==> config.mk <==
export PLATFORM = asap7
export DESIGN_NAME = mul_seq_ctrl
export DESIGN_NICKNAME = d
export VERILOG_FILES = /design/src/rtl/mul_seq_ctrl.sv
export SDC_FILE = /design/constraint.sdc
export NUM_CORES = 1
export LEC_CHECK = 0
export ABC_AREA = 1
export ABC_CLOCK_PERIOD_IN_PS = 880
export BUFFER_PORTS_ARGS = -buffer_cell BUFx2_ASAP7_75t_R
export CELL_PAD_IN_SITES_DETAIL_PLACEMENT = 0
export CELL_PAD_IN_SITES_GLOBAL_PLACEMENT = 1
export CORE_MARGIN = 1.2
export CORE_UTILIZATION = 31
export CORNER = TC
export DETAILED_ROUTE_END_ITERATION = 8
export PLACE_DENSITY = 0.59
export SYNTH_ARGS = -nofsm -noshare
export SYNTH_HDL_FRONTEND = slang
export SYNTH_SLANG_ARGS = --single-unit
==> constraint.sdc <==
# times in ps, capacitances in fF
create_clock -name clk -period 880 [get_ports clk]
set_input_delay 0 -clock clk [delete_from_list [all_inputs] [get_ports clk]]
set_output_delay 0 -clock clk [all_outputs]
set_load 3 [all_outputs]
==> src/rtl/mul_seq_ctrl.sv <==
// mul_seq_ctrl: sequences RV32M multiplies onto an unsigned multiplier with sign fixup, one-entry product cache, watchdog and flush
module mul_seq_ctrl #(
   parameter int WDOG_LIMIT = 40
) (
   input  logic        clk,
   input  logic        rst,
   input  logic        req_valid,
   output logic        req_ready,
   input  logic [2:0]  funct3,
   input  logic [31:0] rs1,
   input  logic [31:0] rs2,
   input  logic [4:0]  rd_tag,
   input  logic        flush,
   output logic        mul_start,
   output logic [31:0] mul_rs1,
   output logic [31:0] mul_rs2,
   output logic        mul_signed,
   input  logic [63:0] mul_result,
   input  logic        mul_valid,
   output logic        rsp_valid,
   input  logic        rsp_ready,
   output logic [31:0] rsp_data,
   output logic [4:0]  rsp_tag,
   output logic        rsp_err
);
   localparam int WW = $clog2(WDOG_LIMIT + 1);
   typedef enum logic [2:0] {IDLE, LAUNCH, WAIT, FIX, RESP, DRAIN} state_t;
   state_t state;
   logic [2:0] f3;
   logic neg, cache_vld, a_neg, b_neg, hit, accept, wdog_exp;
   logic [31:0] last_a, last_b, mag_a, mag_b;
   logic [63:0] prod, prod_fix;
   logic [WW-1:0] wdog;
   assign mul_signed = 1'b0;
   // operand magnitudes, cache lookup and sign-corrected product
   always_comb begin
      a_neg = rs1[31] & (funct3 == 3'b001 || funct3 == 3'b010);
      b_neg = rs2[31] & (funct3 == 3'b001);
      mag_a = a_neg ? -rs1 : rs1;
      mag_b = b_neg ? -rs2 : rs2;
      hit = cache_vld && mag_a == last_a && mag_b == last_b;
      accept = state == IDLE && req_valid && !flush;
      wdog_exp = wdog == WW'(WDOG_LIMIT - 1);
      prod_fix = neg ? -prod : prod;
   end
   // control FSM with registered outputs, cache and watchdog
   always_ff @(posedge clk or posedge rst) begin
      if (rst) begin
         state <= IDLE;
         req_ready <= 1'b1;
         mul_start <= 1'b0;
         mul_rs1 <= '0;
         mul_rs2 <= '0;
         rsp_valid <= 1'b0;
         rsp_data <= '0;
         rsp_tag <= '0;
         rsp_err <= 1'b0;
         f3 <= '0;
         neg <= 1'b0;
         cache_vld <= 1'b0;
         last_a <= '0;
         last_b <= '0;
         prod <= '0;
         wdog <= '0;
      end else begin
         mul_start <= 1'b0;
         if (state == LAUNCH || state == WAIT || state == DRAIN) wdog <= wdog + 1'b1;
         case (state)
            IDLE: if (accept) begin
               f3 <= funct3;
               rsp_tag <= rd_tag;
               neg <= a_neg ^ b_neg;
               req_ready <= 1'b0;
               if (funct3[2]) begin
                  state <= RESP;
                  rsp_valid <= 1'b1;
                  rsp_err <= 1'b1;
                  rsp_data <= '0;
               end else if (hit) begin
                  state <= FIX;
               end else begin
                  state <= LAUNCH;
                  mul_start <= 1'b1;
                  mul_rs1 <= mag_a;
                  mul_rs2 <= mag_b;
                  wdog <= '0;
               end
            end
            LAUNCH: begin
               state <= flush ? DRAIN : WAIT;
               if (flush) cache_vld <= 1'b0;
            end
            WAIT: if (flush) begin
               cache_vld <= 1'b0;
               state <= mul_valid ? IDLE : DRAIN;
               req_ready <= mul_valid;
            end else if (mul_valid) begin
               prod <= mul_result;
               last_a <= mul_rs1;
               last_b <= mul_rs2;
               cache_vld <= 1'b1;
               state <= FIX;
            end else if (wdog_exp) begin
               state <= RESP;
               rsp_valid <= 1'b1;
               rsp_err <= 1'b1;
               rsp_data <= '0;
               cache_vld <= 1'b0;
            end
            FIX: if (flush) begin
               state <= IDLE;
               req_ready <= 1'b1;
            end else begin
               state <= RESP;
               rsp_valid <= 1'b1;
               rsp_err <= 1'b0;
               rsp_data <= (f3 == 3'b000) ? prod_fix[31:0] : prod_fix[63:32];
            end
            RESP: if (flush || rsp_ready) begin
               state <= IDLE;
               rsp_valid <= 1'b0;
               req_ready <= 1'b1;
            end
            DRAIN: if (mul_valid || wdog_exp) begin
               state <= IDLE;
               req_ready <= 1'b1;
            end
            default: begin
               state <= IDLE;
               req_ready <= 1'b1;
            end
         endcase
      end
   end
endmodule

==> asap7_excerpts/config.mk <==
# Some lines of asap7/config.mk
# A value set with ?= is a default, which the design's own settings replace.
export DONT_USE_CELLS          = *x1p*_ASAP7* *xp*_ASAP7*
export DONT_USE_CELLS          += SDF* ICG*
export IO_PLACER_H             ?= M4
export IO_PLACER_V             ?= M5
export MIN_ROUTING_LAYER       ?= M2
export MIN_CLK_ROUTING_LAYER   ?= M4
export MAX_ROUTING_LAYER       ?= M7
==> asap7_excerpts/tech.lef <==
# Some lines of asap7/lef/asap7_tech_1x_201209.lef
LAYER M2
  TYPE ROUTING ;
  DIRECTION HORIZONTAL ;
  WIDTH 0.018 ;
  PITCH 0.045 0.036 ;
END M2
LAYER M3
  TYPE ROUTING ;
  DIRECTION VERTICAL ;
  PITCH 0.036 ;
  WIDTH 0.018 ;
END M3
LAYER M4
  TYPE ROUTING ;
  DIRECTION HORIZONTAL ;
  PITCH 0.048 ;
  WIDTH 0.024 ;
END M4
LAYER M5
  TYPE ROUTING ;
  DIRECTION VERTICAL ;
  PITCH 0.048 ;
  WIDTH 0.024 ;
END M5
LAYER M6
  TYPE ROUTING ;
  DIRECTION HORIZONTAL ;
  PITCH 0.064 ;
  WIDTH 0.032 ;
END M6
LAYER M7
  TYPE ROUTING ;
  DIRECTION VERTICAL ;
  PITCH 0.064 ;
  WIDTH 0.032 ;
  TYPE ROUTING ;
  DIRECTION VERTICAL ;
END M7
# Some lines of asap7/lef/asap7sc7p5t_28_R_1x_220121a.lef
SITE asap7sc7p5t
  CLASS CORE ;
  SIZE 0.054 BY 0.270 ;
END asap7sc7p5t
==> asap7_excerpts/setRC.tcl <==
# Some lines of asap7/setRC.tcl
# Resistance in kohm and capacitance in fF, per um of wire. Final timing uses extracted values instead.
set_layer_rc -layer M2 -resistance 4.62311E-02 -capacitance 1.84542E-01
set_layer_rc -layer M3 -resistance 3.63251E-02 -capacitance 1.53955E-01
set_layer_rc -layer M4 -resistance 2.03083E-02 -capacitance 1.89434E-01
set_layer_rc -layer M5 -resistance 1.93005E-02 -capacitance 1.71593E-01
set_layer_rc -layer M6 -resistance 1.18619E-02 -capacitance 1.76146E-01
set_layer_rc -layer M7 -resistance 1.25311E-02 -capacitance 1.47030E-01
set_wire_rc -signal -resistance 3.23151E-02 -capacitance 1.73323E-01
set_wire_rc -clock -resistance 5.13971E-02 -capacitance 1.44549E-01
==> asap7_excerpts/cells.lib <==
/* Excerpt of the cell library that the flow read, with its values unchanged. Cells: for some kinds
   of gate, the type with the most total area after synthesis of the first run. Some cells of the
   worst setup path after layout of the first run are included. Some of that path's arcs have their
   delay table, in full. Further tables are examples, with their first few index points only. All
   files have the units and conditions of the first. Other cells, attributes and tables are omitted.
   */
/* asap7/lib/NLDM/asap7sc7p5t_AO_RVT_TT_nldm_211120.lib.gz */
library (asap7sc7p5t_AO_RVT_TT_nldm_211120) {
  delay_model : table_lookup;
  capacitive_load_unit (1,ff);
  leakage_power_unit : "1pW";
  time_unit : "1ps";
  voltage_unit : "1V";
  input_threshold_pct_fall : 50;
  input_threshold_pct_rise : 50;
  nom_temperature : 25;
  nom_voltage : 0.7;
  output_threshold_pct_fall : 50;
  output_threshold_pct_rise : 50;
  slew_lower_threshold_pct_fall : 10;
  slew_lower_threshold_pct_rise : 10;
  slew_upper_threshold_pct_fall : 90;
  slew_upper_threshold_pct_rise : 90;
  operating_conditions (PVT_0P7V_25C) {
    process : 1;
    temperature : 25;
    voltage : 0.7;
  }
  cell (AOI21x1_ASAP7_75t_R) {
    area : 0.11664;
    leakage_power () {
      value : 126.959;
    }
    pin (Y) {
      direction : output;
      function : "(!A1 * !B) + (!A2 * !B)";
      max_capacitance : 23.04;
    }
    pin (A1) {
      direction : input;
      capacitance : 1.11252;
    }
    pin (A2) {
      direction : input;
      capacitance : 0.963289;
    }
    pin (B) {
      direction : input;
      capacitance : 1.13437;
    }
  }
}
/* asap7/lib/NLDM/asap7sc7p5t_INVBUF_RVT_TT_nldm_220122.lib.gz */
library (asap7sc7p5t_INVBUF_RVT_TT_nldm_211120) {
  lu_table_template (delay_template_7x7_x1) {
    variable_1 : input_net_transition;
    variable_2 : total_output_net_capacitance;
  }
  cell (BUFx2_ASAP7_75t_R) {
    area : 0.0729;
    pin (Y) {
      direction : output;
      function : "A";
      max_capacitance : 92.16;
      timing () {
        related_pin : "A";
        timing_sense : positive_unate;
        timing_type : combinational;
        cell_rise (delay_template_7x7_x1) {
          index_1 ("5, 10, 20, 40, 80, 160, 320");
          index_2 ("1.44, 2.88, 5.76, 11.52, 23.04, 46.08, 92.16");
          values ( \
            "17.1391, 20.4947, 26.5415, 38.1179, 60.9729, 106.576, 197.685", \
            "18.9382, 22.2233, 28.3809, 39.8884, 62.7182, 108.327, 199.436", \
            "22.2077, 25.515, 31.5351, 43.0399, 65.9169, 111.526, 202.637", \
            "27.6291, 31.04, 37.1229, 48.6769, 71.4952, 117.088, 208.215", \
            "34.9755, 38.488, 44.615, 56.2311, 79.1033, 124.755, 215.846", \
            "44.65, 48.4698, 54.6971, 66.3408, 89.2373, 135.164, 226.117", \
            "56.8816, 61.3067, 67.9985, 79.7046, 102.412, 148.057, 239.265" \
          );
        }
      }
    }
    pin (A) {
      direction : input;
      capacitance : 0.534279;
    }
  }
}
/* asap7/lib/NLDM/asap7sc7p5t_OA_RVT_TT_nldm_211120.lib.gz */
library (asap7sc7p5t_OA_RVT_TT_nldm_211120) {
  cell (OAI21x1_ASAP7_75t_R) {
    area : 0.11664;
    leakage_power () {
      value : 140.085;
    }
    pin (Y) {
      direction : output;
      function : "(!A1 * !A2) + (!B)";
      max_capacitance : 46.08;
    }
    pin (A1) {
      direction : input;
      capacitance : 1.1124;
    }
    pin (A2) {
      direction : input;
      capacitance : 0.952497;
    }
    pin (B) {
      direction : input;
      capacitance : 1.25069;
    }
  }
}
/* asap7/lib/NLDM/asap7sc7p5t_SEQ_RVT_TT_nldm_220123.lib */
library (asap7sc7p5t_SEQ_RVT_TT_nldm_220123) {
  power_lut_template (passive_power_template_7x1) {
    variable_1 : input_transition_time;
  }
  cell (DFFASRHQNx1_ASAP7_75t_R) {
    area : 0.37908;
    leakage_power () {
      value : 288.555;
    }
    pin (QN) {
      direction : output;
      function : "IQN";
      max_capacitance : 46.08;
    }
    pin (CLK) {
      direction : input;
      capacitance : 0.462899;
      internal_power () {
        when : "(!D * !RESETN * !SETN * !QN)";
        rise_power (passive_power_template_7x1) {
          index_1 ("5, 10, 20");
          values ( \
            "0.267014, 0.264108, 0.259228" \
          );
        }
      }
    }
    pin (D) {
      direction : input;
      capacitance : 0.561679;
    }
    pin (RESETN) {
      direction : input;
      capacitance : 0.73979;
    }
    pin (SETN) {
      direction : input;
      capacitance : 1.07945;
    }
    ff (IQN,IQNN) {
      clear : "!SETN";
      clocked_on : "CLK";
      next_state : "!D";
      preset : "!RESETN";
    }
  }
}
/* asap7/lib/NLDM/asap7sc7p5t_SIMPLE_RVT_TT_nldm_211120.lib.gz */
library (asap7sc7p5t_SIMPLE_RVT_TT_nldm_211120) {
  lu_table_template (delay_template_7x7_x1) {
    variable_1 : input_net_transition;
    variable_2 : total_output_net_capacitance;
  }
  cell (NAND2x1_ASAP7_75t_R) {
    area : 0.08748;
    leakage_power () {
      value : 91.2355;
    }
    pin (Y) {
      direction : output;
      function : "(!A) + (!B)";
      max_capacitance : 46.08;
    }
    pin (A) {
      direction : input;
      capacitance : 0.990183;
    }
    pin (B) {
      direction : input;
      capacitance : 0.990331;
    }
  }
  cell (NAND3x1_ASAP7_75t_R) {
    area : 0.16038;
    pin (Y) {
      direction : output;
      function : "(!A) + (!B) + (!C)";
      max_capacitance : 46.08;
      timing () {
        related_pin : "A";
        timing_sense : negative_unate;
        timing_type : combinational;
        cell_rise (delay_template_7x7_x1) {
          index_1 ("5, 10, 20, 40, 80, 160, 320");
          index_2 ("0.72, 1.44, 2.88, 5.76, 11.52, 23.04, 46.08");
          values ( \
            "9.71966, 12.912, 18.8652, 30.5001, 53.3119, 98.8595, 189.72", \
            "11.3583, 14.5689, 20.5383, 32.164, 55.0743, 100.603, 191.537", \
            "14.7133, 18.0417, 23.9237, 35.6687, 58.6012, 104.261, 195.142", \
            "19.5648, 24.0707, 31.2752, 42.906, 65.9822, 111.641, 202.353", \
            "26.5567, 32.7135, 42.4809, 57.1738, 81.1488, 126.105, 217.32", \
            "37.1159, 45.3909, 58.5854, 78.8915, 109.682, 156.915, 247.111", \
            "53.4561, 64.2984, 82.1594, 109.106, 151.982, 214.241, 308.337" \
          );
        }
      }
    }
    pin (A) {
      direction : input;
      capacitance : 1.29358;
    }
    pin (B) {
      direction : input;
      capacitance : 1.26033;
    }
    pin (C) {
      direction : input;
      capacitance : 1.208;
    }
  }
  cell (NOR2x1_ASAP7_75t_R) {
    area : 0.08748;
    leakage_power () {
      value : 82.0628;
    }
    pin (Y) {
      direction : output;
      function : "(!A * !B)";
      max_capacitance : 46.08;
      timing () {
        related_pin : "B";
        timing_sense : negative_unate;
        timing_type : combinational;
        cell_fall (delay_template_7x7_x1) {
          index_1 ("5, 10, 20, 40, 80, 160, 320");
          index_2 ("0.72, 1.44, 2.88, 5.76, 11.52, 23.04, 46.08");
          values ( \
            "7.43746, 9.9339, 14.7059, 24.0768, 42.7838, 80.1094, 154.764", \
            "9.06089, 11.5417, 16.4448, 25.7787, 44.5342, 81.8424, 156.466", \
            "11.6821, 14.8341, 19.867, 29.299, 48.0189, 85.2409, 159.968", \
            "15.2783, 19.5744, 26.2043, 36.3938, 55.0684, 92.5107, 166.811", \
            "20.1884, 25.9605, 35.1044, 48.7026, 69.7167, 107.044, 181.205", \
            "26.9752, 34.8514, 47.2917, 66.0905, 94.0984, 135.964, 210.14", \
            "36.3657, 47.0843, 63.6853, 89.4632, 127.108, 184.665, 268.804" \
          );
        }
      }
    }
    pin (A) {
      direction : input;
      capacitance : 1.00136;
    }
    pin (B) {
      direction : input;
      capacitance : 1.01718;
    }
  }
}
## Cells and area after synthesis of the first run, for the excerpt's cell types

Instances and area:

| library cell | count | total area (µm²) |
|---|---|---|
| DFFASRHQNx1 | 247 | 93.633 |
| NAND2x1 | 496 | 43.390 |
| NOR2x1 | 333 | 29.131 |
| AOI21x1 | 155 | 18.079 |
| OAI21x1 | 155 | 18.079 |
| NAND3x1 | 55 | 8.821 |
| BUFx2 | 102 | 7.436 |
| other types (26) | 996 | 82.129 |
| all cells | 2539 | 300.698 |

## Cell delays on the worst setup path of the routed design of the first run

With extracted wires. A load is pins plus wire; the timer also models wire resistance, so a delay can differ from the table's value at that load.

| start of the path | value |
|---|---|
| path type | input port to flip-flop |
| input arrival | 0.0 ps |

Arcs:

| library cell | arc | edges | wire delay to the input (ps) | input transition (ps) | fanout | load capacitance (fF) | arc delay (ps) |
|---|---|---|---|---|---|---|---|
| BUFx2 | A to Y | fall to fall | 0.0 | 0.1 | 1 | 0.77 | 15.4 |
| BUFx2 | A to Y | fall to fall | 0.1 | 7.3 | 1 | 0.80 | 17.9 |
| BUFx2 | A to Y | fall to fall | 0.1 | 7.5 | 1 | 0.72 | 17.8 |
| BUFx2 | A to Y | fall to fall | 0.1 | 7.2 | 4 | 3.01 | 22.4 |
| INVx1 | A to Y | fall to rise | 0.3 | 15.2 | 2 | 2.43 | 17.4 |
| NOR2x1 | B to Y | rise to fall | 0.1 | 25.3 | 2 | 2.63 | 20.5 |
| NAND3x1 | A to Y | fall to rise | 0.2 | 26.0 | 19 | 22.47 | 100.0 |
| AOI21x1 | B to Y | rise to fall | 9.2 | 224.3 | 6 | 8.19 | 76.7 |
| NOR2x2 | B to Y | fall to rise | 0.8 | 95.0 | 6 | 6.36 | 40.2 |
| NOR2x1 | B to Y | rise to fall | 0.2 | 51.7 | 2 | 2.51 | 26.7 |
| OAI21x1 | A2 to Y | fall to rise | 0.5 | 29.7 | 1 | 1.07 | 17.5 |
| NAND2x1 | A to Y | rise to fall | 0.1 | 24.3 | 2 | 1.73 | 14.7 |
| INVx1 | A to Y | fall to rise | 0.1 | 17.1 | 1 | 1.15 | 12.7 |
| NOR2x1 | B to Y | rise to fall | 0.1 | 14.9 | 1 | 1.17 | 12.0 |
| NAND2x1 | A to Y | fall to rise | 0.1 | 15.9 | 2 | 1.86 | 18.9 |
| INVx1 | A to Y | rise to fall | 0.2 | 23.9 | 1 | 1.05 | 12.3 |
| NAND2x1 | B to Y | fall to rise | 0.1 | 13.1 | 1 | 1.54 | 14.6 |
| NOR3x1 | A to Y | rise to fall | 0.2 | 21.2 | 1 | 1.17 | 15.2 |
| AOI21x1 | A1 to Y | fall to rise | 0.1 | 19.6 | 2 | 1.39 | 16.1 |
| BUFx3 | A to Y | rise to rise | 0.1 | 20.8 | 38 | 50.26 | 70.3 |
| NAND2x1 | B to Y | rise to fall | 24.1 | 183.5 | 1 | 0.58 | 18.1 |
| BUFx2 | A to Y | fall to fall | 0.0 | 30.1 | 1 | 1.10 | 26.3 |
| NAND2x1 | B to Y | fall to rise | 0.1 | 9.0 | 1 | 0.66 | 9.5 |
| BUFx2 | A to Y | rise to rise | 0.1 | 18.7 | 1 | 0.65 | 19.9 |

| at the end point | value |
|---|---|
| data arrival time | 670.4 ps |
| data required time | 950.9 ps |
| path slack | 280.5 ps |

==> summary.txt, run 1 <==
Outcome
  • Status: completed

Synthesis
  • Synthesized cell area: roughly 300 µm²
  • Cell type with the highest aggregate area in the netlist: DFFASRHQNx1
  • Async set-reset flop share out of synthesis: 100%
  • Dominant synthesized flop cell: DFFASRHQNx1
  • Seq/Total Area, Yosys: between 30 and 40%
  • Yosys warning total: 1
  • Post-synth top area share: between 30% and 40%
  • Top post-synthesis cells by area: DFFASRHQNx1 31%, NAND2x1 14%, NOR2x1 9.7%, AOI21x1 6.0%, OAI21x1 6.0%
  • Post-Syn Instances: ~2500
  • Top cell types by occurrence after synthesis: 496 x NAND2x1, 363 x INVx1, 333 x NOR2x1, 247 x DFFASRHQNx1, 186 x AO21x1
  • Mean post-synth cell area: 0.118 µm²
  • Count leader, synth: NAND2x1
  • Synthesized flop and latch total: approximately 250
  • Count of distinct cell types in the synthesized netlist: 33

Clock tree
  • Sink Count: 247
  • Number of buffers inserted by post-CTS setup repair: 0
  • Deepest clock path buffer count: 3
  • Clock transition at path regs: roughly 17 ps
  • Buffer type at the clock tree root: BUFx8
  • Clock network latency to the later pin of the worst-skew pair: between 90 and 100 ps
  • TritonCTS clock tree: built
  • Number of buffers created by CTS: 19
  • Number of H-tree branching levels: 1

STA
  • Number of slew-limit violations in the final report: 0
  • Setup slack after layout: 281 ps
  • Transition time at the pin with the least slew margin: about 240 ps
  • Number of hold violations in the final report: 0
  • Final number of setup-violating endpoints: 0
  • Final Critical Period: about 600 ps
  • Period utilization: between 60% and 70%
  • Hold WS: between 4 and 5 ps
  • Worst rel slew slack: between 20% and 30%
  • Worst Clk Skew: roughly 9.7 ps
  • Unrepaired setup endpoints after global routing: false
  • Peak Freq: between 1500 and 2000 MHz
  • Final total negative setup slack: 0 ps

Place
  • Dpl cells: 3221
  • Post-DP HPWL: between 7000 and 8000 µm
  • Final weighted congestion in routability-driven placement: 0.589
  • Dpl ws: roughly 260 ps
  • PortBufs: ~250

Setup path
  • Depth of the worst register-to-register path: 7
  • Levels on crit path: 24
  • Slowest stage cell on the critical path: NAND3x1
  • Cells traversed along the worst timing path: BUFx2 -> BUFx2 -> BUFx2 -> BUFx2 -> INVx1 -> NOR2x1 -> NAND3x1 -> AOI21x1 -> NOR2x2 -> NOR2x1 -> OAI21x1 -> NAND2x1 -> INVx1 -> NOR2x1 -> NAND2x1 -> INVx1 -> NAND2x1 -> NOR3x1 -> AOI21x1 -> BUFx3 -> NAND2x1 -> BUFx2 -> NAND2x1 -> BUFx2
  • Critical path data required time: approximately 950 ps
  • Arrival time of data at the critical path endpoint: 670 ps
  • Endpoint type of the worst setup path: flip-flop
  • Delay-heaviest family, CP: simple AND/OR/NAND/NOR gates
  • WP buf/inv: 10
  • Kind of launch point of the worst setup path: primary input
  • Most frequent cell on the critical path: BUFx2
  • Slowest cell delay on critical path: 100 ps
  • Max FO, Critical Path: 38
  • Kind of critical path: primary input to flip-flop

Global routing
  • Remaining global-route overflow: 0
  • Vias in the first global route: between 20000 and 25000
  • Pin count of the biggest net entering global routing: 99
  • Global-route wire length before repair: about 14000 µm
  • GRT Util Overall: between 10% and 20%

Drt
  • Overall via count from detail_route: between 20000 and 30000
  • Via density per instance: 6.72
  • Remaining routing DRC violations: 0
  • First-iteration detailed-routing DRC count: around 370
  • Routed wire length: about 9600 µm
  • Iteration count of the initial detailed-routing pass: 4
  • Remaining antenna violation count after routing: 0
  • Routed wire per std cell: between 2 and 3 µm

Final layout
  • Final nets: between 3000 and 4000
  • Non-Filler Instances: approximately 3800
  • Post-layout util: roughly two fifths
  • Antenna Diode Count: 0
  • Area used by multi-input combinational logic: 182 µm²
  • Storage cell area: 93.6 µm²
  • Fraction of layout instances using a drive strength above 1: between 20% and 30%
  • Number of filler cells placed in the layout: 5057
  • Syn-to-layout area delta: 25.5%

Die
  • Die footprint: about 1100 µm²
  • Placeable core region: approximately 960 µm²
  • Die extent in x: roughly 34 µm
  • Total I/O pin count: about 250
  • Initial core utilization: between 30% and 40%
  • Number of standard-cell rows in the floorplan: approximately 110
  • Die boundary height: between 30 and 40 µm

Power and ir drop
  • Power per Cell Area: slightly above 6000 nW/µm²
  • Worst vdd ir: approximately 2.3 mV
  • Leakage dissipation: between 200 and 300 nW

Worst hold path
  • Worst min path class: primary input to flip-flop
  • Number of cells on the worst hold path: 6

Run
  • Number of max-cap violations: 0
==> path summary, 6_finish.rpt <==
kind                             startpoint     endpoint  slack [ps]
worst max-delay path              funct3[0]   mul_rs1[0]         281
worst min-delay path                rs1[31]          neg           4
worst max register to register     state[1]   last_a[18]         331
worst min register to register  rsp_data[0]  rsp_data[0]          58
max in group asynchronous               rst    req_ready         684
min in group asynchronous               rst  mul_rs1[28]          15
==> final cells by class <==
class | instances | area share [%]
clock inverters | 9 | 0.220
clock buffers | 24 | 1.74
flip-flops and latches | 247 | 24.8
tie cells | 248 | 2.88
multi-input cells | 1812 | 48.4
repair buffers | 794 | 15.5
well taps | 286 | 2.21
inverters | 363 | 4.25
==> flip-flops by register name, summed over array words and instances (netlist names) <==
register	flops
cache_vld	1
f3	3
last_a	32
last_b	32
mul_rs1	32
mul_rs2	32
mul_start	1
neg	1
prod	64
req_ready	1
rsp_data	32
rsp_err	1
rsp_tag	5
rsp_valid	1
state	3
wdog	6
==> power by group <==
part           internal [W]  switching (W)
Sequential         0.000544       0.000145
Clock              0.000161       0.000140
Combinational      0.000574       0.000765
Total               0.00128        0.00105
==> worst register-to-register path: stages, from the launching register on <==
cell         delay, ps
DFFASRHQNx1         89
INVx1               30
AND3x1              42
AND3x1              33
BUFx6f              55
INVx2              121
BUFx3               97
AO21x1              69
==> cell usage in the layout, fill, tap and decap left out, drive strengths merged, types with 10 or more instances in the layout <==
master,netlist,routed
BUF,115,818
NAND2,500,500
INV,363,372
NOR2,341,341
DFFASRHQN,247,247
TIEHI,1,247
AO21,186,186
AOI21,155,155
OAI21,155,155
AND3,143,143
NAND3,55,55
AND2,55,55
XOR2,50,50
NOR3,40,40
OA21,28,28
AND4,22,22
OR3,18,18
XNOR2,16,16
OR2,10,10
==> what timing repair did <==
item | CTS | global route
endpoints found under the hold margin | 298 | 0
setup endpoints to repair | 0 | 0
hold buffers | 529 | 0
==> through the flow <==
| stage | total power [W] | cell area (µm²) |
|---|---|---|
| 3_3_place_gp | 0.00193 | 331 |
| 3_5_place_dp | 0.00194 | 331 |
| 6_report | 0.00233 | 377 |
| 2_1_floorplan | 0.00168 | 311 |
| 5_1_grt | 0.00242 | 377 |
| 4_1_cts | 0.00234 | 377 |
==> logic make-up after synthesis <==
family	synth area share [%]
flip-flops	31.1
other	0.0291
XOR/XNOR	3.52
AO/OA/AOI/OAI	19.6
AND/OR/NAND/NOR	37.6
buffers and inverters	8.14
==> routing by layer <==
layer	routed length [µm]	track usage, %
M6	0	0
M2	3700	22.4
M7	0	0
M3	5050	22.6
M5	231	1.52
M4	623	1.80
(Power assumes the default switching activity.)
==> run 2, diff against run 1 <==
- ABC_AREA: 1 -> 0
- ABC_CLOCK_PERIOD_IN_PS: 880 -> 535
- clock period: 880 -> 535 ps (I/O delays scaled with it)
==> run 2 against run 1 <==
Core utilization increased by 1.3 points. Critical endpoint is now rsp_data[30]. Critical path type is now flip-flop to flip-flop. Combinational power up 25%. Synthesized cell count shrank 29%. Via count shrank 14%.
==> summary.txt, run 2 <==
Outcome
  • Status: completed (unchanged)

Clock tree
  • Buffer type at the clock tree root: BUFx8 (unchanged)
  • Number of buffers inserted by post-CTS setup repair: 0 (unchanged)
  • Number of buffers created by CTS: 18 (was 19)
  • Sink Count: 247 (unchanged)
  • Number of H-tree branching levels: 1 (unchanged)
  • TritonCTS clock tree: built (unchanged)
  • Number of buffers inserted by hold repair at cts: 484 (was 529)
  • Clock transition at path regs: 16 ps (was 17 ps)
  • Deepest clock path buffer count: 3 (unchanged)
  • Clock network latency to the later pin of the worst-skew pair: 91 ps (was 94 ps)

Drt
  • M2 Routed Length: 3200 µm (was 3700 µm)
  • M3 Wirelength: 4220 µm (was 5050 µm)
  • Iteration count of the initial detailed-routing pass: 5 (was 4)
  • Routed wire per std cell: 2.76 µm (was 2.54 µm)
  • Via density per instance: 7.25 (was 6.72)
  • First-iteration detailed-routing DRC count: 420 (was 367)
  • Overall via count from detail_route: 21900 (was 25400)
  • Routed M4 length: 667 µm (was 623 µm)
  • Remaining antenna violation count after routing: 0 (unchanged)
  • Routed wire length: 8320 µm (was 9600 µm)
  • Remaining routing DRC violations: 0 (unchanged)

Final layout
  • Non-Filler Instances: 3015 (was 3783)
  • Syn-to-layout area delta: 29.4% (was 25.5%)
  • Register with the most flip-flops: prod (unchanged)
  • Max reg flops: 64 (unchanged)
  • Most used cells in the layout excluding fill and tap cells: 730 x BUFx2, 247 x DFFASRHQNx1, 247 x TIEHIx1 (was 775 x BUFx2, 496 x NAND2x1, 358 x INVx1)
  • Number of filler cells placed in the layout: 4128 (was 5057)
  • Final nets: 2883 (was 3627)
  • Fraction of layout instances using a drive strength above 1: 49.4% (was 28.7%)
  • Antenna Diode Count: 0 (unchanged)
  • Finished layout cell area: 331 µm² (was 377 µm²)
  • Commonest non-fill, non-tap cell in the layout: BUFx2 (unchanged)

Setup path
  • Reg-to-Reg End: rsp_data[30] (was last_a[18])
  • Endpoint type of the worst setup path: flip-flop (unchanged)
  • Kind of launch point of the worst setup path: flip-flop (was primary input)
  • Slowest cell delay on critical path: 77 ps (was 100 ps)
  • Reg-to-reg startpoint: prod[2] (was state[1])
  • Cells traversed along the worst timing path: AND5x1 -> AND3x1 -> AND4x1 -> BUFx3 -> AND3x1 -> AO21x1 -> OA21x2 -> OA21x2 -> XOR2x2 -> AO222x2 (was BUFx2 -> BUFx2 -> BUFx2 -> BUFx2 -> INVx1 -> NOR2x1 -> NAND3x1 -> AOI21x1 -> NOR2x2 -> NOR2x1 -> OAI21x1 -> NAND2x1 -> INVx1 -> NOR2x1 -> NAND2x1 -> INVx1 -> NAND2x1 -> NOR3x1 -> AOI21x1 -> BUFx3 -> NAND2x1 -> BUFx2 -> NAND2x1 -> BUFx2)
  • Slowest stage cell on the critical path: DFFASRHQNx1 (was NAND3x1)
  • Kind of critical path: flip-flop to flip-flop (was primary input to flip-flop)
  • Arrival time of data at the critical path endpoint: 553 ps (was 670 ps)
  • Critical path data required time: 616 ps (was 951 ps)
  • Delay-heaviest family, CP: simple AND/OR/NAND/NOR gates (unchanged)
  • Reg-to-reg setup timing slack: 63 ps (was 331 ps)
  • Max FO, Critical Path: 10 (was 38)
  • WP buf/inv: 1 (was 10)
  • Depth of the worst register-to-register path: 10 (was 7)

Synthesis
  • Post-Syn Instances: 1808 (was 2539)
  • Top cell types by occurrence after synthesis: 247 x DFFASRHQNx1, 171 x OA21x2, 159 x INVx1, 158 x NAND2x1, 108 x XNOR2x2 (was 496 x NAND2x1, 363 x INVx1, 333 x NOR2x1, 247 x DFFASRHQNx1, 186 x AO21x1)
  • Count of distinct cell types in the synthesized netlist: 48 (was 33)
  • Async set-reset flop share out of synthesis: 100% (unchanged)
  • Yosys warning total: 1 (unchanged)
  • Synthesized cell area: 256 µm² (was 301 µm²)
  • Top post-synthesis cells by area: DFFASRHQNx1 37%, OA21x2 6.8%, XNOR2x2 6.8%, NAND2x1 5.4%, XOR2x2 4.4% (was DFFASRHQNx1 31%, NAND2x1 14%, NOR2x1 9.7%, AOI21x1 6.0%, OAI21x1 6.0%)
  • Dominant synthesized flop cell: DFFASRHQNx1 (unchanged)
  • Seq/Total Area, Yosys: 36.6% (was 31.1%)
  • Post-synth top area share: 36.6% (was 31.1%)
  • Count leader, synth: DFFASRHQNx1 (was NAND2x1)
  • Cell type with the highest aggregate area in the netlist: DFFASRHQNx1 (unchanged)
  • Synthesized flop and latch total: 247 (unchanged)
  • Mean post-synth cell area: 0.142 µm² (was 0.118 µm²)

Global routing
  • Remaining global-route overflow: 0 (unchanged)
  • Global-route wire length before repair: 12100 µm (was 14000 µm)
  • Pin count of the biggest net entering global routing: 132 (was 99)
  • GRT Util Overall: 10.0% (was 10.1%)
  • Vias in the first global route: 19700 (was 23500)

STA
  • Peak Freq: between 2000 and 2500 MHz
  • Worst Clk Skew: 9.16 ps (was 9.74 ps)
  • Transition time at the pin with the least slew margin: 177 ps (was 238 ps)
  • Period utilization: between 80% and 90%
  • Number of slew-limit violations in the final report: 0 (unchanged)
  • Final total negative setup slack: 0 ps (unchanged)
  • Worst rel slew slack: 44.8% (was 25.6%)
  • Unrepaired setup endpoints after global routing: false (unchanged)
  • Number of hold violations in the final report: 0 (unchanged)
  • Final number of setup-violating endpoints: 0 (unchanged)
  • Final Critical Period: between 400 and 500 ps

Power and ir drop
  • Worst vdd ir: 3.05 mV (was 2.33 mV)
  • Leakage dissipation: 248 nW (was 258 nW)
  • Power per Cell Area: 10200 nW/µm² (was 6170 nW/µm²)

Place
  • Post-DP HPWL: 6060 µm (was 7080 µm)
  • Dpl cell area: 288 µm² (was 331 µm²)
  • PortBufs: 246 (unchanged)
  • Final weighted congestion in routability-driven placement: 0.603 (was 0.589)
  • Dpl cells: 2498 (was 3221)

Die
  • Die footprint: 969 µm² (was 1130 µm²)
  • Die boundary height: 31.1 µm (was 33.5 µm)
  • Placeable core region: 813 µm² (was 956 µm²)
  • Number of standard-cell rows in the floorplan: 105 (was 114)
  • Total I/O pin count: 248 (unchanged)
  • Initial core utilization: 31.5% (about the same)
  • Die extent in x: 31.1 µm (was 33.5 µm)

Run
  • Number of max-cap violations: 0 (unchanged)

Worst hold path
  • Worst min path class: primary input to flip-flop (unchanged)
  • Number of cells on the worst hold path: 6 (unchanged)
  • Endpoint of the worst hold path: prod[60] (was neg)
  • Start point of the worst hold path: mul_result[60] (was rs1[31])
run 2: cell count changes in the layout (fill, tap and decap cells not counted), sizes merged, moves of 49 or more:
cell   previous run  this run
INV             372       170
XNOR2            16       108
OA21             28       171
OAI21           155        37
AND3            143        61
AOI21           155        39
NAND2           500       159
OR4               3        52
AO21            186        91
NOR2            341        45
NAND3            55         6
run 2: worst register-to-register path, delay by kind of cell, from the launching register on:
kind	cells	stage delay, ps
buffers and inverters	1	36
XOR/XNOR	1	29
AO/OA/AOI/OAI	4	134
flip-flops	1	77
AND/OR/NAND/NOR	4	189
run 2: where the power goes:
group	internal [W]	leakage (nW)	switching, W
clock network	0.000244	10.5	0.000225
logic	0.000923	191	0.000752
registers	0.000911	45.8	0.000308
total	0.00208	248	0.00129
run 2: worst max-delay path by stage:
stage	startpoint	to	slack, ps	cells after the start
5_1_grt	prod[2]	rsp_data[16]	50	10
2_1_floorplan	rst	req_ready	65	1
3_3_place_gp	rs1[2]	mul_rs1[7]	45	11
3_5_place_dp	rs1[2]	mul_rs1[5]	38	11
6_report	prod[2]	rsp_data[30]	63	10
4_1_cts	prod[2]	rsp_data[16]	62	10
run 2: metal layers:
metal  GRT usage (%)  up-vias  part of all wire [%]
M1                 -     7967                     -
M2              23.0    12500                    38
M3              21.6     1261                    51
M4              2.09      161                   8.0
M5              1.71        0                   2.8
M6                 0        0                     0
M7                 0        -                     0
run 2: layout make-up:
type / count / area [µm²] / share of cell area (%)
Tie cell: 248 / 10.8 / 3.27
Sequential cell: 247 / 93.6 / 28.3
Clock inverter: 10 / 0.977 / 0.295
Timing Repair Buffer: 779 / 59.2 / 17.9
Tap cell: 263 / 7.67 / 2.32
Multi-Input combinational cell: 1287 / 146 / 44.0
Clock buffer: 21 / 5.93 / 1.79
Inverter: 160 / 7.12 / 2.15
run 2: cell families after synthesis:
kind of cell | synth area share (%)
AND/OR/NAND/NOR | 22.8
buffers and inverters | 6.37
other | 0.0342
AO/OA/AOI/OAI | 23.0
flip-flops | 36.6
XOR/XNOR | 11.2
run 2: metrics by stage:
| stage | setup slack, ps | util (%) | hold WS (ps) | total power (W) |
|---|---|---|---|---|
| floorplan | 64.6 | - | 8.92 | 0.00241 |
| global placement | 44.7 | 35.4 | 27.4 | 0.00275 |
| detailed placement | 38.5 | 35.4 | 27.4 | 0.00276 |
| CTS | 61.6 | 40.6 | 0.0271 | 0.00337 |
| global route | 50.4 | 40.7 | 0.929 | 0.00349 |
| finish | 62.5 | 40.7 | 5.10 | 0.00336 |
==> run 3, diff against run 2 <==
- HOLD_SLACK_MARGIN: unset -> 15.0
==> run 3 against run 2 <==
Combinational power barely moved. Worst hold slack better by 13 ps. Core utilization is 0.91 points higher. Non-clock buffer count up 112. Clock power about the same. Critical path type unchanged. Largest power group unchanged.
==> summary.txt, run 3 (synthesis results as in run 2) <==
Power and ir drop
  • Sequential share of power: 36.1% (was 36.2%)
  • Combinational share of power: 50.0% (was 49.8%)
  • Final total power: 0.00338 W (was 0.00336 W)
  • Sw frac: 38.1% (was 38.2%)
  • Leakage dissipation: 255 nW (was 248 nW)
  • Share of power burned in the clock network: 13.9% (was 14.0%)
  • Worst vdd ir: 3.03 mV (was 3.05 mV)
  • Power per Cell Area: 9990 nW/µm² (was 10200 nW/µm²)
  • Switching pwr: 0.00129 W (about the same)
  • Internal Power: 0.00209 W (was 0.00208 W)

STA
  • Number of hold violations in the final report: 0 (unchanged)
  • Number of slew-limit violations in the final report: 0 (unchanged)
  • Final number of setup-violating endpoints: 0 (unchanged)
  • Worst Clk Skew: 9.25 ps (was 9.16 ps)
  • Final Critical Period: 471 ps (was 472 ps)
  • Period utilization: 88.0% (was 88.3%)
  • Peak Freq: 2120 MHz (about the same)
  • Worst rel slew slack: 11.3% (was 44.8%)
  • Transition time at the pin with the least slew margin: 284 ps (was 177 ps)
  • Unrepaired setup endpoints after global routing: false (unchanged)
  • Final total negative setup slack: 0 ps (unchanged)

Drt
  • Routed wire length: 8450 µm (was 8320 µm)
  • First-iteration detailed-routing DRC count: 450 (was 420)
  • Overall via count from detail_route: 22300 (was 21900)
  • Routed wire per std cell: 2.70 µm (was 2.76 µm)
  • Remaining routing DRC violations: 0 (unchanged)
  • Via density per instance: 7.14 (was 7.25)
  • Iteration count of the initial detailed-routing pass: 4 (was 5)
  • Remaining antenna violation count after routing: 0 (unchanged)

Clock tree
  • Clock network latency to the later pin of the worst-skew pair: 90 ps (was 91 ps)
  • TritonCTS clock tree: built (unchanged)
  • Number of buffers created by CTS: 18 (unchanged)
  • Number of H-tree branching levels: 1 (unchanged)
  • Number of buffers inserted by post-CTS setup repair: 0 (unchanged)
  • Deepest clock path buffer count: 3 (unchanged)
  • Sink Count: 247 (unchanged)
  • Clock transition at path regs: 18 ps (was 16 ps)
  • Number of buffers inserted by hold repair at cts: 507 (was 484)
  • Buffer type at the clock tree root: BUFx8 (unchanged)

Worst hold path
  • Worst min path class: primary input to flip-flop (unchanged)

Global routing
  • Pin count of the biggest net entering global routing: 132 (unchanged)
  • GRT Util Overall: 10.0% (about the same)
  • Global-route wire length before repair: 12100 µm (about the same)
  • Remaining global-route overflow: 0 (unchanged)
  • Vias in the first global route: 19800 (was 19700)

Die
  • Number of standard-cell rows in the floorplan: 105 (unchanged)
  • Die boundary height: 31.1 µm (unchanged)
  • Die footprint: 969 µm² (unchanged)
  • Initial core utilization: 31.5% (unchanged)
  • Total I/O pin count: 248 (unchanged)
  • Die extent in x: 31.1 µm (unchanged)
  • Placeable core region: 813 µm² (unchanged)

Setup path
  • Slowest cell delay on critical path: 76 ps (was 77 ps)
  • Reg-to-reg setup timing slack: 64 ps (was 63 ps)
  • Endpoint type of the worst setup path: flip-flop (unchanged)
  • Kind of launch point of the worst setup path: flip-flop (unchanged)
  • Slowest stage cell on the critical path: DFFASRHQNx1 (unchanged)
  • Critical path data required time: 616 ps (about the same)
  • Kind of critical path: flip-flop to flip-flop (unchanged)
  • Cells traversed along the worst timing path: AND5x1 -> AND3x1 -> AND4x1 -> BUFx3 -> AND3x1 -> AO21x1 -> OA21x2 -> OA21x2 -> XOR2x2 -> AO222x2 (unchanged)
  • Max FO, Critical Path: 10 (unchanged)
  • Arrival time of data at the critical path endpoint: 551 ps (was 553 ps)

Final layout
  • Antenna Diode Count: 0 (unchanged)
  • Max reg flops: 64 (unchanged)
  • Fraction of layout instances using a drive strength above 1: 51.4% (was 49.4%)
  • Number of filler cells placed in the layout: 4155 (was 4128)
  • Syn-to-layout area delta: 32.4% (was 29.4%)
  • Register with the most flip-flops: prod (unchanged)
  • Most used cells in the layout excluding fill and tap cells: 844 x BUFx2, 247 x DFFASRHQNx1, 247 x TIEHIx1 (was 730 x BUFx2, 247 x DFFASRHQNx1, 247 x TIEHIx1)
  • Non-Filler Instances: 3127 (was 3015)
  • Final nets: 2995 (was 2883)
  • Commonest non-fill, non-tap cell in the layout: BUFx2 (unchanged)

Outcome
  • Status: completed (unchanged)

Place
  • PortBufs: 246 (unchanged)
  • Post-DP HPWL: 6060 µm (unchanged)
  • Final weighted congestion in routability-driven placement: 0.603 (unchanged)
  • Dpl cells: 2498 (unchanged)

Run
  • Number of max-cap violations: 0 (unchanged)
==> run 3: cell types whose count changed in the layout (fill, tap and decap cells not counted) <==
cell and change:
BUFx2 +114, BUFx24 -2
==> run 3: per-stage QoR <==
| step | setup slack [ps] | utilization, % | cell area, µm² | hold slack (ps) |
|---|---|---|---|---|
| 2_1_floorplan | 64.6 | - | 267 | 8.92 |
| 3_3_place_gp | 44.7 | 35.4 | 288 | 27.4 |
| 3_5_place_dp | 38.5 | 35.4 | 288 | 27.4 |
| 4_1_cts | 61.6 | 40.8 | 332 | -21.3 |
| 5_1_grt | 49.7 | 41.7 | 339 | 15.3 |
| 6_report | 64.4 | 41.7 | 339 | 18.5 |
==> run 3: worst max-delay path, delay by kind of cell (launching register included) <==
family / cells / cell delay (ps)
AO/OA/AOI/OAI: 4 / 132
buffers and inverters: 1 / 35
XOR/XNOR: 1 / 28
flip-flops: 1 / 76
AND/OR/NAND/NOR: 4 / 185
==> run 3: area by class of cell <==
cell class | instances | area [µm²] | share of cell area [%]
sequential | 247 | 93.6 | 27.6
clock inverter | 10 | 0.977 | 0.288
multi-input combinational | 1287 | 146 | 43.1
tie | 248 | 10.8 | 3.20
tap | 263 | 7.67 | 2.26
inverter | 160 | 7.12 | 2.10
clock buffer | 21 | 5.93 | 1.75
timing repair buffer | 891 | 66.6 | 19.7
==> run 3: final timing paths <==
path / start / depth (start not counted) / to
setup / recovery: prod[2] / 10 / rsp_data[30]
hold / removal: mul_result[50] / 7 / prod[50]
setup reg to reg: prod[2] / 10 / rsp_data[30]
hold reg to reg: mul_rs2[2] / 1 / mul_rs2[2]
max in group asynchronous: rst / 9 / prod[12]
min in group asynchronous: rst / 9 / req_ready
==> run 3: power by group through the flow <==
stage | combinational [W] | sequential (W) | clock, W
CTS | 0.00169 | 0.00122 | 0.000479
global placement | 0.00152 | 0.00123 | 0
detailed placement | 0.00153 | 0.00123 | 0
finish | 0.00169 | 0.00122 | 0.000470
floorplan | 0.00126 | 0.00115 | 0
global route | 0.00177 | 0.00124 | 0.000495
==> run 3: routing by layer <==
metal | routed length [µm] | up-vias | track usage [%]
M7 | 0 | - | 0
M6 | 0 | 0 | 0
M5 | 240 | 2 | 1.76
M4 | 719 | 172 | 2.31
M3 | 4290 | 1318 | 21.4
M2 | 3190 | 12600 | 22.9
M1 | - | 8191 | -
